$ cat src/rtl/mc_alu.sv
// Multi-cycle ALU: single-cycle logic/arith ops and a WIDTH-cycle
// shift-add multiplier behind a valid/ready handshake on both sides.
module mc_alu #(
  parameter int unsigned WIDTH = 32,
  parameter int unsigned SHW   = $clog2(WIDTH)
) (
  input  logic             clk,
  input  logic             rst_n,
  input  logic             in_valid,
  output logic             in_ready,
  input  logic [3:0]       control,
  input  logic [WIDTH-1:0] oper1,
  input  logic [WIDTH-1:0] oper2,
  output logic             out_valid,
  input  logic             out_ready,
  output logic [WIDTH-1:0] result,
  output logic             overflow,
  output logic             zero,
  output logic             illegal,
  output logic             busy
);

  typedef enum logic [1:0] {IDLE, MUL, DONE} state_t;

  typedef enum logic [3:0] {
    OP_ADD = 4'd0, OP_SUB = 4'd1, OP_MUL = 4'd2, OP_AND = 4'd3, OP_OR  = 4'd4,
    OP_XOR = 4'd5, OP_SLL = 4'd6, OP_SRL = 4'd7, OP_SRA = 4'd8, OP_SLT = 4'd9
  } op_t;

  state_t                 state, state_next;
  logic                   accept;
  logic                   mul_last;
  logic [SHW-1:0]         cnt;
  logic [WIDTH-1:0]       mplier;
  logic [2*WIDTH-1:0]     mcand;
  logic [2*WIDTH-1:0]     acc;
  logic [2*WIDTH-1:0]     acc_next;
  logic [WIDTH-1:0]       sum;
  logic [WIDTH-1:0]       diff;
  logic [SHW-1:0]         sh;
  logic [WIDTH-1:0]       alu_res;
  logic                   alu_ovf;
  logic                   alu_ill;

  assign accept    = in_valid && in_ready;
  assign mul_last  = (state == MUL) && (cnt == SHW'(WIDTH - 1));
  assign acc_next  = acc + (mplier[cnt] ? mcand : '0);
  assign sum       = oper1 + oper2;
  assign diff      = oper1 - oper2;
  assign sh        = oper2[SHW-1:0];
  assign out_valid = (state == DONE);
  assign busy      = (state != IDLE);

  // State register
  always_ff @(posedge clk or negedge rst_n) begin
    if (!rst_n) state <= IDLE;
    else        state <= state_next;
  end

  // Next-state and handshake: a consumed result may be replaced on the same edge
  always_comb begin
    state_next = state;
    in_ready   = 1'b0;
    case (state)
      IDLE: begin
        in_ready = 1'b1;
        if (in_valid) state_next = (control == OP_MUL) ? MUL : DONE;
      end
      MUL: begin
        if (mul_last) state_next = DONE;
      end
      DONE: begin
        if (out_ready) begin
          in_ready = 1'b1;
          if (in_valid) state_next = (control == OP_MUL) ? MUL : DONE;
          else          state_next = IDLE;
        end
      end
      default: state_next = IDLE;
    endcase
  end

  // Single-cycle operations evaluated straight from the request operands
  always_comb begin
    alu_res = '0;
    alu_ovf = 1'b0;
    alu_ill = 1'b0;
    case (control)
      OP_ADD: begin
        alu_res = sum;
        alu_ovf = (oper1[WIDTH-1] == oper2[WIDTH-1]) && (sum[WIDTH-1] != oper1[WIDTH-1]);
      end
      OP_SUB: begin
        alu_res = diff;
        alu_ovf = (oper1[WIDTH-1] != oper2[WIDTH-1]) && (diff[WIDTH-1] != oper1[WIDTH-1]);
      end
      OP_MUL: alu_res = '0;
      OP_AND: alu_res = oper1 & oper2;
      OP_OR:  alu_res = oper1 | oper2;
      OP_XOR: alu_res = oper1 ^ oper2;
      OP_SLL: alu_res = oper1 << sh;
      OP_SRL: alu_res = oper1 >> sh;
      OP_SRA: alu_res = $signed(oper1) >>> sh;
      OP_SLT: alu_res = {{(WIDTH-1){1'b0}}, ($signed(oper1) < $signed(oper2))};
      default: alu_ill = 1'b1;
    endcase
  end

  // Datapath: capture on accept, one multiplier bit per MUL cycle
  always_ff @(posedge clk or negedge rst_n) begin
    if (!rst_n) begin
      cnt      <= '0;
      mplier   <= '0;
      mcand    <= '0;
      acc      <= '0;
      result   <= '0;
      overflow <= 1'b0;
      zero     <= 1'b0;
      illegal  <= 1'b0;
    end else if (accept) begin
      if (control == OP_MUL) begin
        cnt    <= '0;
        acc    <= '0;
        mplier <= oper2;
        mcand  <= {{WIDTH{1'b0}}, oper1};
      end else begin
        result   <= alu_res;
        overflow <= alu_ovf;
        zero     <= (alu_res == '0);
        illegal  <= alu_ill;
      end
    end else if (state == MUL) begin
      acc   <= acc_next;
      mcand <= mcand << 1;
      cnt   <= cnt + 1'b1;
      // The final partial product is folded straight into the result registers
      if (mul_last) begin
        cnt      <= '0;
        result   <= acc_next[WIDTH-1:0];
        overflow <= |acc_next[2*WIDTH-1:WIDTH];
        zero     <= (acc_next[WIDTH-1:0] == '0);
        illegal  <= 1'b0;
      end
    end
  end

endmodule

$ cat config.mk
export PLATFORM = ihp-sg13g2
export DESIGN_NAME = mc_alu
export DESIGN_NICKNAME = d
export VERILOG_FILES = /design/src/rtl/mc_alu.sv
export SDC_FILE = /design/constraint.sdc
export NUM_CORES = 1
export LEC_CHECK = 0
export BUFFER_PORTS_ARGS = -buffer_cell sg13g2_buf_4
export CORE_MARGIN = 25
export CORE_UTILIZATION = 50
export DETAILED_ROUTE_END_ITERATION = 7
export PLACE_DENSITY = 0.78
export SYNTH_ARGS = -nofsm -noshare
export SYNTH_HDL_FRONTEND = slang
export SYNTH_SLANG_ARGS = --single-unit
$ cat constraint.sdc
create_clock -name clk -period 2.87 [get_ports clk]
set_input_delay 0.1435 -clock clk [delete_from_list [all_inputs] [get_ports clk]]
set_output_delay 0.1435 -clock clk [all_outputs]
set_load 0.01 [all_outputs]
==> metrics.txt, run 1 <==
post-detailed-route count of antenna-violating nets=0; Slew Limit Fails=0; final hold slack=about 0.086 ns; CTS Buf Count=31; Least-Margin Pin Slew=0.642 ns; pwr/cell area=roughly 350 mW/mm^2; Rows=80; final clock skew=about 0.012 ns; Initial DRC Count=between 3,000 and 4,000; post-synth cell types=39; Yosys reg bits=202; predominant post-synthesis flop cell=dfrbpq_1; Layout Nets=about 5,000; final instance area=about 0.057 mm^2; Initial DRT Pass Iterations=7; max incr delay on CP=0.23 ns; WS Path Type=input port to flop; Die ar.=~0.13 mm^2; RSZ-0062 raised after global routing=true; Detailed Place HPWL=about 110 mm; post-DR vias/cell=6.78; vias in the first global route=29,900; Initial Util=between 50% and 60%; Die Width=between 300 and 400 um; first-pass GRT wire length=about 210 mm; antenna violations before repair=0; Worst EP required=just over 3 ns; I/O Buffers=109; Final WS setup=-0.461 ns; H-tree depth=2; Cells after DPL=4,756; status=finished with violations; CP endpoint kind=flop; GR Overflow Total=0; utilization after layout=61.8%; CP bufs+invs=8; Worst EP arrival=~3.5 ns; final worst path period share=116%; I/O pin total=between 100 and 150; crit start category=input port; Design Power=~20 mW; mapped cell area=roughly 0.047 mm^2; Max IR drop VDD=16.4 mV; Ys Warns=1; Hold WC Path Type=input port to flop; Post-Synthesis Cells=between 3,000 and 4,000; LEAKAGE=roughly 2600 nW; Core Area=approximately 0.093 mm^2; Max Fclk=between 300 and 400 MHz; n_diodes=0; endpoints failing setup=22; Clock Path Buffers=3; final wirelength=140 mm; share of layout cells above drive strength 1=9.00%; sequential share of the synthesized area=between 20% and 30%; top post-synthesis cells by area=dfrbpq_1 21%, o21ai_1 9.9%, nand2_1 6.7%, buf_1 6.3%, a21oi_1 5.7%; GRT Total Usage=a little over an eighth; Max-Cap Viols=0; Tapcells=0; Worst Path Max Fanout=7; clock-pin slew on the worst setup and hold paths=around 0.03 ns; Worst-Skew Late Latency=roughly 0.27 ns; CP delay by family, top=simple AND/OR/NAND/NOR gates; pins over their fanout limit=0; Metal3 wire length=between 50 and 60 mm; Place WS=-0.915 ns; failing checks=negative setup slack; Cell Area, Placed=~0.054 mm^2; Detail Route Metal4 WL=18.6 mm; Metal2 WL=about 61 mm; CP max stage cell=nand4_1; cell accounting for the most synthesized area=dfrbpq_1; gpl congestion=around 0.63; CTS tree=built; Post-CTS Hold Buffers=0; clock root buffer=buf_16; TNS Setup=-4.17 ns; Post-Synthesis Mean Instance Area=roughly 12 um^2; routed via count=approximately 33,000; drt wl/cell=between 20 and 30 um; # clock sinks=about 200; Hold Vio Cnt, Final=0; P&R area growth vs syn=21.2%; Die Ht=between 300 and 400 um; post-synth top area share=around a fifth; residual DRC count=0; largest net degree at the start of global routing=9; Tmin final=around 3.3 ns; syn_nets=around 4,000; crit-path cells=buf_16 > buf_16 > buf_4 > buf_2 > mux2_1 > mux2_1 > buf_1 > mux2_1 > and2_1 > a21o_1 > nand2_1 > nand4_1 > nor4_1 > buf_2 > and4_1 > nand4_1 > nor4_1 > buf_2 > nand4_1 > buf_2 > nor3_1 > nand4_1 > nor3_1 > a21o_1; non-filler cells in the finished layout=roughly 5,000; Rel. slew slack=approximately three quarters
==> cells in the mapped netlist (all sizes together) (26+ instances only) <==
cell / n
mux2: 132
a22oi: 107
and2: 110
or2: 66
mux4: 45
nor4: 57
o21ai: 513
a221oi: 90
nor3: 102
nor2: 321
a21o: 84
nand3b: 26
nand3: 189
buf: 562
xor2: 72
inv: 150
nand4: 47
nor2b: 65
and3: 36
nand2b: 91
dfrbpq: 202
nand2: 436
xnor2: 116
a21oi: 303
==> layer usage <==
metal | part of all wire [%] | global-route usage, % | vias up
Metal1 | - | - | 15700
Metal2 | 44 | 32.6 | 14900
Metal3 | 42 | 20.6 | 2450
Metal4 | 13 | 2.52 | 68
Metal5 | 0.46 | 0.120 | -
==> registers in the layout (all words and copies together), names as in the netlist <==
signal / cells
illegal: 1
mcand: 64
cnt: 5
state: 2
mplier: 32
acc: 64
zero: 1
overflow: 1
result: 32
==> timing repair <==
item | 4_1_cts | 5_1_grt
pin swaps | 64 | 113
setup buffers | 59 | 54
endpoints found under the setup margin | 31 | 42
resized for setup | 53 | 125
==> layout by cell type (no fill, tap or decap), types with 131 or more instances in the layout <==
cell type  synthesis  final
nor2_1           319    310
dfrbpq_1         202    201
nand3_1          189    189
o21ai_1          513    513
nand2_1          434    427
mux2_1           132    131
buf_4             35    132
buf_1            412   1137
a21oi_1          296    276
inv_1            148    148
==> report_power, final <==
part	total (mW)	switching [mW]	internal, mW
registers	5.91	0.715	5.20
clock network	2.69	0.965	1.72
logic	11.2	6.30	4.91
==> final timing paths <==
check / from / endpoint / slack (ns) / depth (start not counted)
max: oper2[0] / zero / -0.46 / 24
min: oper2[30] / mplier[30] / 0.09 / 2
max reg2reg: cnt[0] / overflow / -0.44 / 23
min reg2reg: result[9] / result[9] / 0.29 / 2
max in group asynchronous: rst_n / mcand[49] / 1.86 / 5
min in group asynchronous: rst_n / mcand[31] / 0.22 / 2
==> cells by family (layout without fill, tap and decap cells) <==
logic type | after synthesis | count (layout) | share of synthesized area (%)
buf+inv | 712 | 1639 | 12.1
compound gates | 1097 | 1097 | 23.2
flops | 202 | 202 | 20.9
xor+xnor | 188 | 188 | 5.78
mux | 177 | 177 | 8.70
simple gates | 1588 | 1588 | 29.2
==> layout make-up <==
class	instances	area, um^2
clock buffers	34	1540
fillers	5084	35500
inverters	150	820
multi-input cells	3050	32000
flip-flops and latches	202	9900
repair buffers	1455	13100
Note: power is estimated with default switching activity, not from simulation.
==> run 2: changes to the inputs <==
--- a/config.mk
+++ b/config.mk
@@ -6,7 +6,7 @@
 export NUM_CORES = 1
 export LEC_CHECK = 0
 export BUFFER_PORTS_ARGS = -buffer_cell sg13g2_buf_4
-export CORE_MARGIN = 25
+export CORE_MARGIN = 20
 export CORE_UTILIZATION = 50
 export DETAILED_ROUTE_END_ITERATION = 7
 export PLACE_DENSITY = 0.78
==> run 2 against run 1 <==
The flow still finishes with violations (negative setup slack). Critical path depth increased by 2. Count of clock-buffer cells in the layout unchanged. Combinational power about the same. Clock skew increased by 0.0070 ns. Worst hold slack improved by 0.016 ns. Final area decreased by 1.1%. Largest power group unchanged. Global-route usage increased by 0.75 points.
==> metrics.txt, run 2 (same netlist as run 1, synthesis figures left out) <==
final hold slack=0.102 ns (+0.0161 ns); WS Path Type=flop to flop; Worst EP arrival=3.65 ns (+0.17 ns); Rel. slew slack=79.4% (+5.0 points); gpl congestion=0.617 (-1.7%); Final WS setup=-0.670 ns (-0.209 ns); GR Overflow Total=0 (unchanged); GRT Total Usage=14.4% (+0.75 points); Rows=80 (unchanged); vias in the first global route=30,100 (+0.61%); combinational share of power=56.3% (-0.3 points); I/O Buffers=109 (unchanged); commonest cells after routing, fill and taps aside=1,129 x buf_1, 513 x o21ai_1, 424 x nand2_1; largest net degree at the start of global routing=9 (unchanged); commonest non-fill, non-tap cell in the layout=buf_1; endpoints failing setup=33 (+50%); routed via count=33,200 (+0.22%); P&R area growth vs syn=19.9%; Hold WC Path Type=input port to flop; final worst path period share=123% (+7.3 points); antenna violations before repair=0 (unchanged); Top Registers=acc (64), mcand (64); clock-pin slew on the worst setup and hold paths=0.02 ns (about the same); final clock skew=0.0193 ns (+0.00701 ns); Hold Vio Cnt, Final=0 (unchanged); Initial DRT Pass Iterations=5 (-2); Flop pwr share=30.3% (+0.5 points); Design Power=19.6 mW (-1.1%); Switching Fraction=40.4% (+0.10 points); CP endpoint kind=flop; Cell Area, Placed=0.0534 mm^2 (-0.82%); RSZ-0062 raised after global routing=true; Worst Path Max Fanout=6 (-1); Worst EP required=2.98 ns (-0.04 ns); pwr/cell area=346 mW/mm^2 (about the same); status=finished with violations; drt wl/cell=28.7 um (+0.68%); pins over their fanout limit=0 (unchanged); Detailed Place HPWL=113 mm (-0.24%); residual DRC count=0 (unchanged); failing checks=negative setup slack; Clock power frac=13.4% (-0.2 points); post-DR vias/cell=6.79 (+0.20%); Internal=11.7 mW (-1.3%); Layout Nets=4,963 (+0.020%); Die Ht=347 um (-2.8%); Die ar.=0.121 mm^2 (-5.5%); Slew Limit Fails=0 (unchanged); share of layout cells above drive strength 1=9.48% (+0.49 points); Max-Cap Viols=0 (unchanged); Initial DRC Count=3,175 (-1.6%); Max Fclk=283 MHz (-5.9%); # clock sinks=202 (unchanged); TNS Setup=-8.03 ns (-3.87 ns); CTS Buf Count=31 (unchanged); clock root buffer=buf_16; Tapcells=0 (unchanged); Least-Margin Pin Slew=0.517 ns (-0.125 ns); CTS tree=built; Die Width=347 um (-2.8%); I/O pin total=110 (unchanged); crit start category=flop; final wirelength=141 mm (+0.70%); first-pass GRT wire length=208 mm (+0.31%); LEAKAGE=2610 nW (+1.7%); Worst-Skew Late Latency=0.27 ns (about the same); Post-CTS Hold Buffers=0 (unchanged); final instance area=0.0566 mm^2 (-1.1%); Initial Util=50.9% (-0.080 points); Core Area=0.0929 mm^2 (+0.16%); post-detailed-route count of antenna-violating nets=0 (unchanged); n_diodes=0 (unchanged); H-tree depth=2 (unchanged); Tmin final=3.54 ns (+0.209 ns); P_sw=7.92 mW (-0.86%); Max IR drop VDD=9.71 mV (-41%); Clock Path Buffers=3 (unchanged)
[run 2: changes by cell type in the layout (fill, tap and decap cells not counted), moves of 4 or more]
| cell | delta |
|---|---|
| a21oi_1 | -4 |
| a21oi_2 | +4 |
| buf_1 | -8 |
| buf_16 | -10 |
| buf_2 | +49 |
| buf_4 | -9 |
| buf_8 | -21 |
[run 2: cell type report]
type | instances | area [um^2]
Fill cell | 5027 | 36300
Multi-Input combinational cell | 3050 | 32000
Timing Repair Buffer | 1456 | 12400
Sequential cell | 202 | 9900
Clock buffer | 34 | 1540
Inverter | 150 | 820
[run 2: path summary, 6_finish.rpt]
path                            startpoint         end  slack, ns  cells past startpoint
worst max-delay path                cnt[0]    overflow      -0.67                     26
worst min-delay path             oper2[30]  mplier[30]       0.10                      2
worst max register to register      cnt[0]    overflow      -0.67                     26
worst min register to register  result[22]  result[22]       0.28                      2
max in group asynchronous            rst_n  mplier[29]       1.85                      5
min in group asynchronous            rst_n   mcand[42]       0.28                      2
[run 2: critical path: stages, from the launching register on]
cell	delay [ns]
dfrbpq_2	0.21
buf_8	0.09
mux4_1	0.23
nor3_2	0.05
buf_2	0.08
nor4_2	0.19
buf_4	0.18
buf_2	0.10
buf_2	0.08
nand3_1	0.10
a21o_1	0.17
and4_1	0.12
nand2b_1	0.07
buf_1	0.09
a221oi_1	0.10
buf_8	0.12
o21ai_1	0.09
nand4_1	0.16
buf_2	0.13
a21oi_2	0.10
nand2_2	0.08
a221oi_1	0.20
buf_2	0.13
nor4_2	0.04
a221oi_1	0.13
xor2_1	0.18
a221oi_1	0.17
[run 2: stage by stage]
step | utilization [%] | setup slack (ns) | instances
finish | 61.0 | -0.670 | 4892
global route | 61.0 | -0.817 | 4892
CTS | 60.0 | -0.421 | 4844
detailed placement | 57.5 | -0.758 | 4736
global placement | 57.5 | -0.686 | 4736
floorplan | - | -0.0347 | 3964
[run 2: power by group through the flow]
stage / clock, mW / combinational [mW] / sequential [mW]
floorplan: 0 / 7.22 / 5.41
global placement: 0 / 9.63 / 5.90
detailed placement: 0 / 9.84 / 5.93
CTS: 2.64 / 10.3 / 5.91
global route: 2.74 / 11.9 / 6.03
finish: 2.63 / 11.0 / 5.93
[run 2: timing repair]
| action | in CTS | in global routing |
|---|---|---|
| gates cloned | 0 | 0 |
| endpoints found under the setup margin | 27 | 54 |
| resized for setup | 52 | 124 |
| setup buffers | 80 | 79 |
| pin swaps | 100 | 139 |
| hold endpoints to repair | 0 | 0 |
[run 2: routing by layer]
layer | wire (um) | GRT usage, % | share of wire (%)
Metal5 | 758 | 0.112 | 0.54
Metal4 | 20300 | 2.69 | 14
Metal3 | 58400 | 21.5 | 42
Metal2 | 61100 | 34.6 | 43
